### config.mk
export PLATFORM = ihp-sg13g2
export DESIGN_NAME = seg7_scan_driver
export DESIGN_NICKNAME = d
export VERILOG_FILES = /design/src/rtl/seg7_pkg.sv /design/src/rtl/seg7_decode.sv /design/src/rtl/seg7_scan_driver.sv
export SDC_FILE = /design/constraint.sdc
export NUM_CORES = 1
export LEC_CHECK = 0
export ABC_CLOCK_PERIOD_IN_PS = 1600
export BUFFER_PORTS_ARGS = -buffer_cell sg13g2_buf_2
export CORE_UTILIZATION = 39
export CTS_BUF_LIST = sg13g2_buf_4
export DETAILED_ROUTE_END_ITERATION = 6
export GPL_TIMING_DRIVEN = 0
export PLACE_DENSITY = 0.65
export RECOVER_POWER = 25
export SYNTH_ARGS = -nofsm -noshare
export SYNTH_HDL_FRONTEND = slang
export SYNTH_HIERARCHICAL = 1
export SYNTH_SLANG_ARGS = --single-unit
### constraint.sdc
create_clock -name clk -period 1.6 [get_ports clk]
set_clock_uncertainty 0.1 [all_clocks]
set_input_delay 0.4 -clock clk [delete_from_list [all_inputs] [get_ports clk]]
set_output_delay 0.4 -clock clk [all_outputs]
set_load 0.02 [all_outputs]
### src/rtl/seg7_pkg.sv
// Shared constants for the two-digit seven-segment scan driver.
// All segment patterns are active-low, bit order {g,f,e,d,c,b,a}.
package seg7_pkg;

    localparam logic [6:0] SEG_0     = 7'h40;
    localparam logic [6:0] SEG_1     = 7'h79;
    localparam logic [6:0] SEG_2     = 7'h24;
    localparam logic [6:0] SEG_3     = 7'h30;
    localparam logic [6:0] SEG_4     = 7'h19;
    localparam logic [6:0] SEG_5     = 7'h12;
    localparam logic [6:0] SEG_6     = 7'h02;
    localparam logic [6:0] SEG_7     = 7'h78;
    localparam logic [6:0] SEG_8     = 7'h00;
    localparam logic [6:0] SEG_9     = 7'h10;
    localparam logic [6:0] SEG_BLANK = 7'h7F;

    // Active-low digit enables: an[0] = ones, an[1] = tens.
    localparam logic [1:0] AN_OFF  = 2'b11;
    localparam logic [1:0] AN_ONES = 2'b10;
    localparam logic [1:0] AN_TENS = 2'b01;

    localparam int DEF_REFRESH_DIV = 50000;

endpackage

### src/rtl/seg7_decode.sv
// Combinational 4-bit digit to active-low seven-segment pattern.
// Codes above 9 render as a blank digit.
module seg7_decode
    import seg7_pkg::*;
(
    input  logic [3:0] digit_i,
    output logic [6:0] seg_o
);

    always_comb begin
        seg_o = SEG_BLANK;
        unique case (digit_i)
            4'd0:    seg_o = SEG_0;
            4'd1:    seg_o = SEG_1;
            4'd2:    seg_o = SEG_2;
            4'd3:    seg_o = SEG_3;
            4'd4:    seg_o = SEG_4;
            4'd5:    seg_o = SEG_5;
            4'd6:    seg_o = SEG_6;
            4'd7:    seg_o = SEG_7;
            4'd8:    seg_o = SEG_8;
            4'd9:    seg_o = SEG_9;
            default: seg_o = SEG_BLANK;
        endcase
    end

endmodule

### src/rtl/seg7_scan_driver.sv
// Time-multiplexed 2-digit common-anode display driver for a 0-15 value.
// The value is captured once per scan frame so a frame never mixes two values.
module seg7_scan_driver
    import seg7_pkg::*;
#(
    parameter int DATA_W      = 4,
    parameter int REFRESH_DIV = DEF_REFRESH_DIV
) (
    input  logic              clk,
    input  logic              reset,
    input  logic [DATA_W-1:0] val_in,
    output logic [6:0]        seg,
    output logic [1:0]        an,
    output logic              frame_tick
);

    localparam int CNT_W = (REFRESH_DIV > 1) ? $clog2(REFRESH_DIV) : 1;
    localparam logic [CNT_W-1:0] CNT_MAX = CNT_W'(REFRESH_DIV - 1);

    logic [CNT_W-1:0]  div_cnt_q, div_cnt_d;
    logic              digit_sel_q, digit_sel_d;
    logic [DATA_W-1:0] latched_q, latched_d;
    logic [6:0]        seg_q, seg_d;
    logic [1:0]        an_q, an_d;
    logic              tick_q, tick_d;

    logic              wrap, boundary;
    logic              ge10;
    logic [3:0]        ones, digit;
    logic [6:0]        dec_seg;

    assign wrap     = (div_cnt_q == CNT_MAX);
    assign boundary = wrap && digit_sel_q;

    // Binary-to-BCD for 0..15 reduces to one compare and one subtract.
    assign ge10 = (latched_q >= DATA_W'(10));
    assign ones = ge10 ? 4'(latched_q - DATA_W'(10)) : 4'(latched_q);
    assign digit = digit_sel_q ? {3'b000, ge10} : ones;

    seg7_decode u_decode (
        .digit_i (digit),
        .seg_o   (dec_seg)
    );

    always_comb begin
        div_cnt_d   = wrap ? '0 : div_cnt_q + 1'b1;
        digit_sel_d = wrap ? ~digit_sel_q : digit_sel_q;
        latched_d   = boundary ? val_in : latched_q;
        tick_d      = boundary;
        an_d        = AN_ONES;
        seg_d       = dec_seg;
        if (digit_sel_q) begin
            // Leading-zero blanking: tens slot is dark for values below 10.
            if (ge10) begin
                an_d = AN_TENS;
            end else begin
                an_d  = AN_OFF;
                seg_d = SEG_BLANK;
            end
        end
    end

    always_ff @(posedge clk or negedge reset) begin
        if (!reset) begin
            div_cnt_q   <= '0;
            digit_sel_q <= 1'b0;
            latched_q   <= '0;
            seg_q       <= SEG_BLANK;
            an_q        <= AN_OFF;
            tick_q      <= 1'b0;
        end else begin
            div_cnt_q   <= div_cnt_d;
            digit_sel_q <= digit_sel_d;
            latched_q   <= latched_d;
            seg_q       <= seg_d;
            an_q        <= an_d;
            tick_q      <= tick_d;
        end
    end

    assign seg        = seg_q;
    assign an         = an_q;
    assign frame_tick = tick_q;

endmodule

==> results_dict.tcl, run 1 <==
set metrics [dict create \
    p_switching_mw 0.224 \
    gr-total-overflow 0 \
    holdBufCountCts 0 \
    cp.required_ns 1.59 \
    grt_first_pass_wirelength_mm 6.31 \
    maxSlewViolCount 0 \
    grt_pass1_vias 1087 \
    pwr-share-clk_pct 25.0 \
    leakagePower_nw 236 \
    comb_power_share_pct 5.3 \
    dp_slack_ns 0.172 \
    synth_fp_nets 152 \
    path_buf_inv 0 \
    dieWidth_microns 117 \
    p_per_area_nw_per_um2 509 \
    drv_fanout 0 \
    netlist.area_leader.share_pct 57.4 \
    core_sq_um 6520 \
    die_area_sq_um 13800 \
    ir_drop_mv 2.35 \
    maxSlewHeadroom_pct 81.7 \
    ys_seq_area_share_pct 57.4 \
    n_antenna_cell 0 \
    synth_cells 146 \
    setup_slack_ns 0.188 \
    power_mw 1.51 \
    finalCriticalPeriod_ns 1.41 \
    initial_core_util_pct 40.6 \
    final_layout_size_suffix_gt1_share_pct 15.7 \
    syn_to_final_growth_pct 12.2 \
    dieHeight_microns 117 \
    cts_sinks 31 \
    cp-start-kind "flip-flop" \
    cts_resized 0 \
    route.detailed.drc 0 \
    cts_root_buf "buf_4" \
    fin_nets 185 \
    num_rows 21 \
    worstSkewPairLatency_ns 0.21 \
    grt_use_total_pct 4.19 \
    hpwl_mm 2.84 \
    io_pins 16 \
    grt_setup_unrepaired "false" \
    path_delay_family "simple AND/OR/NAND/NOR gates" \
    critPathMaxFanout 5 \
    yosys-top-cells-count "31 x dfrbpq_1, 19 x inv_1, 18 x nor2_1" \
    synth_most_common_cell "dfrbpq_1" \
    synth.avg_cell_area_sq_um 18.1 \
    ys_warn_count 4 \
    vias 1059 \
    place.gp.congestion 0.449 \
    syn_area_sq_um 2650 \
    worstPathArrival_ns 1.41 \
    yosys.area.top_type "dfrbpq_1" \
    tns_ns 0 \
    end_kind "flip-flop" \
    seqPwrFrac_pct 69.7 \
    holdWs_ns 0.195 \
    clock_path_buffers 2 \
    tritoncts "built" \
    p_sw_share_pct 14.8 \
    clkTransAtPathRegs_ns 0.04 \
    fmax_ghz 0.708 \
    synth_seq_cells 31 \
    dr.pass1.iters 4 \
    cts_max_level 3 \
    tightest_slew_ns 0.459 \
    drt-total-wl_mm 3.78 \
    synth_ff_type "dfrbpq_1" \
    io_buffers 15 \
    via_per_inst 5.95 \
    cpMaxStageDelayCell "nand4_1" \
    hold_violations 0 \
    cts_buffers 9 \
    avgRoutedWirePerCell_microns 21.2 \
    nFillCells 382 \
    grt_max_degree 9 \
    n_tap_cell 0 \
    outcome "finished, final reports clean" \
    maxCapViolations 0 \
    cp_cell_sequence "nand2_2 -> nor4_2 -> nand4_1 -> mux2_1" \
    critPathKind "flip-flop to flip-flop" \
    finalSetupViolCount 0 \
    cp_slowest_stage_delay_ns 0.38 \
    antenna_found_initial 0 \
    post-route-period-util_pct 88.2 \
    drtIter0Drc 37 \
    hold_path.class "flip-flop to flip-flop" \
    internal_power_mw 1.29 \
    ys_types 25 \
    ys_top_cells_by_area "dfrbpq_1 57%, xnor2_1 6.6%, nor2_1 4.9%, inv_1 3.9%, nand3_1 3.8%" \
    ant_nets 0 \
]
-- registers in the layout, indices dropped and copies added (netlist names) --
name         flops
an               2
seg              7
latched_q        4
digit_sel_q      1
div_cnt_q       16
frame_tick       1
-- area by class of cell --
cell class	instances	area (sq um)	area share (%)
Sequential cell	31	1520	51.2
Clock inverter	1	5.44	0.183
Timing Repair Buffer	22	187	6.30
Buffer	1	7.26	0.244
Multi-Input combinational cell	95	1020	34.2
Inverter	19	103	3.48
Clock buffer	9	131	4.40
-- final timing paths --
path	cells after the start	startpoint	endpoint	slack (ns)
max in group asynchronous	4	reset	latched_q[3]$_DFFE_PN0P_	0.44
max	4	div_cnt_q[8]$_DFF_PN0_	latched_q[1]$_DFFE_PN0P_	0.19
max reg2reg	4	div_cnt_q[8]$_DFF_PN0_	latched_q[1]$_DFFE_PN0P_	0.19
min	1	div_cnt_q[13]$_DFF_PN0_	div_cnt_q[13]$_DFF_PN0_	0.20
min in group asynchronous	2	reset	seg[6]$_DFF_PN1_	0.42
min reg2reg	1	div_cnt_q[13]$_DFF_PN0_	div_cnt_q[13]$_DFF_PN0_	0.20
-- placed cells by master, fill, tap and decap left out, types with 2 or more instances in the layout --
| cell | n |
|---|---|
| a22oi_1 | 2 |
| nor4_2 | 3 |
| and2_1 | 2 |
| dfrbpq_1 | 31 |
| a21oi_1 | 3 |
| nor2_1 | 18 |
| and3_1 | 2 |
| xor2_1 | 3 |
| nor4_1 | 3 |
| nor2b_1 | 2 |
| nand2_1 | 6 |
| o21ai_1 | 4 |
| buf_1 | 8 |
| buf_4 | 9 |
| nand3_1 | 11 |
| mux2_1 | 4 |
| xnor2_1 | 12 |
| nand2b_1 | 7 |
| nand4_1 | 5 |
| buf_2 | 15 |
| inv_1 | 20 |
| nor3_1 | 2 |
| or2_1 | 2 |
-- power groups by stage --
stage / Combinational [mW] / Sequential [mW] / Clock [mW]
final: 0.0804 / 1.05 / 0.378
after global placement: 0.0763 / 1.06 / 0
after global routing: 0.0915 / 1.05 / 0.414
after detailed placement: 0.0820 / 1.06 / 0
after floorplan: 0.0455 / 1.06 / 0
after CTS: 0.0823 / 1.05 / 0.387
-- stage by stage --
step / cell area (sq um) / cells / utilization (%)
floorplan: 2650 / 146 / -
global placement: 2780 / 161 / 42.7
detailed placement: 2820 / 166 / 43.2
CTS: 2950 / 176 / 45.3
global route: 2970 / 178 / 45.6
finish: 2970 / 178 / 45.6
-- cells by family (layout without fill, tap and decap cells) --
family	count (synthesis)	in the layout	share of synthesized area, %
xor+xnor	15	15	8.23
simple gates	65	65	23.2
mux	4	4	2.74
buf+inv	20	52	4.18
compound gates	11	11	4.25
flops	31	31	57.4
-- routing by layer --
layer   up-vias  global-route usage [%]  wire length [microns]
Metal1      575                       -                      -
Metal4        0                   0.207                     73
Metal5        -                       0                      0
Metal3       15                    6.32                   1620
Metal2      469                    10.8                   2080
-- timing repair --
item / in CTS / in global routing
setup buffers: 0 / 2
hold endpoints to repair: 0 / 0
endpoints found under the setup margin: 0 / 1
Power figures use the tool's default switching activity.
==> run 2, diff against run 1 <==
Settings changed: CELL_PAD_IN_SITES_DETAIL_PLACEMENT set to 1, CELL_PAD_IN_SITES_GLOBAL_PLACEMENT set to 1, CTS_CLUSTER_DIAMETER set to 50, PLACE_DENSITY 0.65 to 0.76.
==> results_dict.tcl, run 2 (same netlist as run 1, synthesis figures left out) <==
set metrics [dict create \
    initial_core_util_pct 40.6 \
    ant_nets 0 \
    ir_drop_mv 2.35 \
    grt_use_total_pct 4.54 \
    tns_ns 0 \
    hold_depth 1 \
    placed_cells 166 \
    worstPathArrival_ns 1.42 \
    drtIter0Drc 61 \
    cts_sinks 31 \
    largest_register_ff_count 16 \
    grt_first_pass_wirelength_mm 6.76 \
    dr_wl_metal3_mm 1.86 \
    drv_fanout 0 \
    io_pins 16 \
    vias 1050 \
    final_layout_size_suffix_gt1_share_pct 15.9 \
    die_area_sq_um 13800 \
    hpwl_mm 3.17 \
    dr_wl_metal4_microns 59 \
    p_per_area_nw_per_um2 512 \
    outcome "finished, final reports clean" \
    syn_to_final_growth_pct 11.7 \
    place.gp.congestion 0.482 \
    reg2reg_depth 4 \
    hold_violations 0 \
    grt_max_degree 9 \
    avgRoutedWirePerCell_microns 23.2 \
    final_common_cell "dfrbpq_1" \
    drt-total-wl_mm 4.09 \
    maxCapViolations 0 \
    post-cts-setup-buffers 0 \
    dr.pass1.iters 4 \
    metal2_length_mm 2.17 \
    dieHeight_microns 117 \
    n_tap_cell 0 \
    maxSlewHeadroom_pct 81.5 \
    worstSkewPairLatency_ns 0.22 \
    num_rows 21 \
    dieWidth_microns 117 \
    cp-start-kind "flip-flop" \
    cts_max_level 3 \
    fin_nets 183 \
    min_from "div_cnt_q[13]$_DFF_PN0_" \
    cp.required_ns 1.60 \
    io_buffers 15 \
    cts_resized 0 \
    end_kind "flip-flop" \
    post-route-period-util_pct 88.9 \
    clkTransAtPathRegs_ns 0.04 \
    holdBufCountCts 0 \
    stdcell_count 176 \
    leakagePower_nw 218 \
    hold_path.class "flip-flop to flip-flop" \
    fmax_ghz 0.703 \
    power_mw 1.51 \
    crit_path_start "div_cnt_q[0]$_DFF_PN0_" \
    finalSetupViolCount 0 \
    layout_common_cells "31 x dfrbpq_1, 20 x inv_1, 18 x nor2_1, 15 x buf_2, 12 x xnor2_1" \
    core_sq_um 6520 \
    tritoncts "built" \
    critPathMaxFanout 6 \
    grt_pass1_vias 1098 \
    maxSlewViolCount 0 \
    antenna_found_initial 0 \
    finalCriticalPeriod_ns 1.42 \
    regMostFlops "div_cnt_q" \
    grt_setup_unrepaired "false" \
    route.detailed.drc 0 \
    tightest_slew_ns 0.463 \
    clock_path_buffers 2 \
    cts_root_buf "buf_4" \
    gr-total-overflow 0 \
    n_antenna_cell 0 \
    via_per_inst 5.97 \
    cts_buffers 9 \
    rr_startpoint "div_cnt_q[0]$_DFF_PN0_" \
    critPathKind "flip-flop to flip-flop" \
]
==> run 2: metal layers <==
| layer | vias to the layer above | part of all wire (%) | GRT usage (%) |
|---|---|---|---|
| Metal5 | - | 0 | 0 |
| Metal2 | 469 | 53 | 12.2 |
| Metal4 | 0 | 1.4 | 0 |
| Metal1 | 570 | - | - |
| Metal3 | 11 | 45 | 6.71 |
==> run 2: through the flow <==
step	setup WS, ns	area [sq um]	hold WS (ns)	utilization (%)
2_1_floorplan	0.397	2650	0.169	-
3_3_place_gp	0.211	2780	0.182	42.7
3_5_place_dp	0.171	2820	0.187	43.2
4_1_cts	0.166	2950	0.199	45.3
5_1_grt	0.0651	2950	0.214	45.3
6_report	0.178	2950	0.194	45.3
==> run 2: area by class of cell <==
| cell class | instances | area [sq um] |
|---|---|---|
| Fill cell | 447 | 3560 |
| Inverter | 19 | 103 |
| Clock inverter | 1 | 5.44 |
| Multi-Input combinational cell | 95 | 1020 |
| Sequential cell | 31 | 1520 |
| Timing Repair Buffer | 20 | 172 |
| Clock buffer | 9 | 131 |
| Buffer | 1 | 7.26 |
==> run 2: report_power, final <==
part	total [mW]	internal (mW)	switching, mW
sequential	1.05	1.05	0.00528
clock	0.377	0.207	0.170
combinational	0.0826	0.0321	0.0505
total	1.51	1.29	0.226
==> run 2: worst paths after layout <==
| check | to | slack, ns |
|---|---|---|
| worst max-delay path | div_cnt_q[15]$_DFF_PN0_ | 0.18 |
| min in group asynchronous | seg[4]$_DFF_PN1_ | 0.40 |
| worst max register to register | div_cnt_q[15]$_DFF_PN0_ | 0.18 |
| max in group asynchronous | seg[3]$_DFF_PN1_ | 0.46 |
| worst min-delay path | div_cnt_q[13]$_DFF_PN0_ | 0.19 |
| worst min register to register | div_cnt_q[13]$_DFF_PN0_ | 0.19 |
==> run 2: critical path: stages (launching register included) <==
cell	delay (ns)
dfrbpq_1	0.24
nand4_1	0.35
nor4_1	0.35
a221oi_1	0.16
nand2b_1	0.11
==> run 3, diff against run 2 <==
Settings changed: BUFFER_PORTS_ARGS -buffer_cell sg13g2_buf_2 to -buffer_cell sg13g2_buf_4, PLACE_DENSITY 0.76 to 0.75, SYNTH_HIERARCHICAL 1 to unset.
==> results_dict.tcl, run 3 <==
set metrics [dict create \
    outcome "finished, final reports clean" \
    n_tap_cell 0 \
    ir_drop_mv 2.48 \
    yosys.area.top_type "dfrbpq_1" \
    avgRoutedWirePerCell_microns 23.1 \
    grt_first_pass_wirelength_mm 6.70 \
    syn_area_sq_um 2590 \
    holdBufCountCts 0 \
    grt_use_metal2_pct 12.7 \
    dr_wl_metal3_mm 1.57 \
    finalCriticalPeriod_ns 1.40 \
    dieHeight_microns 117 \
    maxSlewHeadroom_pct 86.2 \
    ys_types 26 \
    tns_ns 0 \
    worstSkewPairLatency_ns 0.21 \
    cp_slowest_stage_delay_ns 0.38 \
    route.detailed.drc 0 \
    p_per_area_nw_per_um2 498 \
    largest_register_ff_count 16 \
    hold_violations 0 \
    tightest_slew_ns 0.346 \
    holdWs_ns 0.193 \
    regMostFlops "div_cnt_q" \
    ys_top_cells_by_area "dfrbpq_1 59%, xnor2_1 6.7%, mux2_1 3.5%, inv_1 3.1%, nor2_1 2.8%" \
    gr-total-overflow 0 \
    drtIter0Drc 45 \
    critPathKind "flip-flop to flip-flop" \
    dr_wl_metal4_microns 27 \
    maxSlewViolCount 0 \
    cp-start-kind "flip-flop" \
    synth.avg_cell_area_sq_um 19.3 \
    cpMaxStageDelayCell "nand4_1" \
    final_layout_size_suffix_gt1_share_pct 16.6 \
    synth_cells 134 \
    finish.utilization_pct 46.9 \
    cp.required_ns 1.60 \
    io_pins 16 \
    ant_nets 0 \
    fin_nets 176 \
    synth_seq_cells 31 \
    dr.pass1.iters 4 \
    synth_fp_nets 140 \
    grt_setup_unrepaired "false" \
    grt_pass1_vias 1076 \
    grt_max_degree 9 \
    multi_input_area_sq_um 963 \
    post-route-period-util_pct 87.5 \
    fmax_ghz 0.714 \
    via_per_inst 6.01 \
    end_kind "flip-flop" \
    hold_path.class "flip-flop to flip-flop" \
    antenna_found_initial 0 \
    busiest_layer "Metal2" \
    nFillCells 434 \
    drt-total-wl_mm 3.91 \
    vias 1015 \
    maxCapViolations 0 \
    use_metal4_pct 0 \
    finalSetupViolCount 0 \
    die_area_sq_um 13600 \
    core_sq_um 6440 \
    leakagePower_nw 212 \
    hpwl_mm 2.99 \
    cp_cell_sequence "nand2_2 -> nor4_2 -> nand4_1 -> mux2_1" \
    layout_common_cells "31 x dfrbpq_1, 24 x buf_4, 16 x inv_1, 14 x buf_1, 12 x xnor2_1" \
    grt_use_metal3_pct 6.01 \
    register_area_sq_um 1520 \
    place.gp.congestion 0.467 \
    cts_max_level 3 \
    ys_warn_count 1 \
    synth_ff_type "dfrbpq_1" \
    dieWidth_microns 117 \
    cts_buffers 9 \
    synth_most_common_cell "dfrbpq_1" \
    num_rows 21 \
    syn_to_final_growth_pct 16.4 \
    metal2_length_mm 2.31 \
    initial_core_util_pct 40.3 \
    drv_fanout 0 \
    post-cts-setup-buffers 0 \
    cts_root_buf "buf_4" \
    n_antenna_cell 0 \
    clock_path_buffers 2 \
    yosys-top-cells-count "31 x dfrbpq_1, 15 x inv_1, 12 x xnor2_1" \
    cts_resized 0 \
    ys_seq_area_share_pct 58.6 \
    worstPathArrival_ns 1.40 \
    power_mw 1.50 \
    clkTransAtPathRegs_ns 0.04 \
    io_buffers 15 \
    critPathMaxFanout 5 \
    final_common_cell "dfrbpq_1" \
    netlist.area_leader.share_pct 58.6 \
    cts_sinks 31 \
    tritoncts "built" \
    grt_use_total_pct 4.44 \
]
-- run 3: changes by cell type after synthesis, sizes merged, moves of 2 or more --
cell	previous run	this run
buf	1	4
inv	19	15
nand2b	7	2
a21o	1	3
nor2	18	10
nand3	11	7
-- run 3: final timing paths --
path                                          from                       end  slack (ns)  cells after the start
max                         div_cnt_q[8]$_DFF_PN0_  latched_q[0]$_DFFE_PN0P_        0.20                      4
min                        div_cnt_q[13]$_DFF_PN0_   div_cnt_q[13]$_DFF_PN0_        0.19                      1
max reg2reg                 div_cnt_q[8]$_DFF_PN0_  latched_q[0]$_DFFE_PN0P_        0.20                      4
min reg2reg                div_cnt_q[13]$_DFF_PN0_   div_cnt_q[13]$_DFF_PN0_        0.19                      1
max in group asynchronous                    reset          seg[2]$_DFF_PN1_        0.58                      3
min in group asynchronous                    reset    div_cnt_q[8]$_DFF_PN0_        0.54                      2
-- run 3: critical path: cells and delay by family, from the launching register on --
family / cells / cell delay [ns]
simple gates: 3 / 0.73
mux: 1 / 0.21
flops: 1 / 0.24
-- run 3: final cells by class --
cell class | instances | share of cell area [%]
Buffer | 4 | 0.962
Inverter | 15 | 2.70
Sequential cell | 31 | 50.3
Clock inverter | 1 | 0.180
Clock buffer | 9 | 4.33
Timing Repair Buffer | 25 | 9.62
Multi-Input combinational cell | 84 | 31.9
-- run 3: metal layers --
| layer | part of all wire, % | vias up |
|---|---|---|
| Metal1 | - | 548 |
| Metal3 | 40 | 8 |
| Metal5 | 0 | - |
| Metal2 | 59 | 459 |
| Metal4 | 0.69 | 0 |
-- run 3: cell families after synthesis --
| logic type | Yosys count | synth area share [%] |
|---|---|---|
| AO/OA/AOI/OAI | 15 | 6.29 |
| AND/OR/NAND/NOR | 48 | 18.4 |
| buffers and inverters | 19 | 4.27 |
| multiplexers | 5 | 3.50 |
| flip-flops | 31 | 58.6 |
| XOR/XNOR | 16 | 8.96 |
-- run 3: metrics by stage --
| step | cells | instance area, sq um | setup WS [ns] |
|---|---|---|---|
| floorplan | 134 | 2590 | 0.397 |
| global placement | 149 | 2810 | 0.185 |
| detailed placement | 157 | 2870 | 0.124 |
| CTS | 167 | 3000 | 0.142 |
| global route | 169 | 3020 | 0.0411 |
| finish | 169 | 3020 | 0.199 |
-- run 3: where the power goes --
group          total (mW)  internal [mW]  switching, mW
clock               0.383          0.207          0.175
combinational      0.0761         0.0358         0.0403
sequential           1.05           1.04        0.00476
total                1.50           1.28          0.220
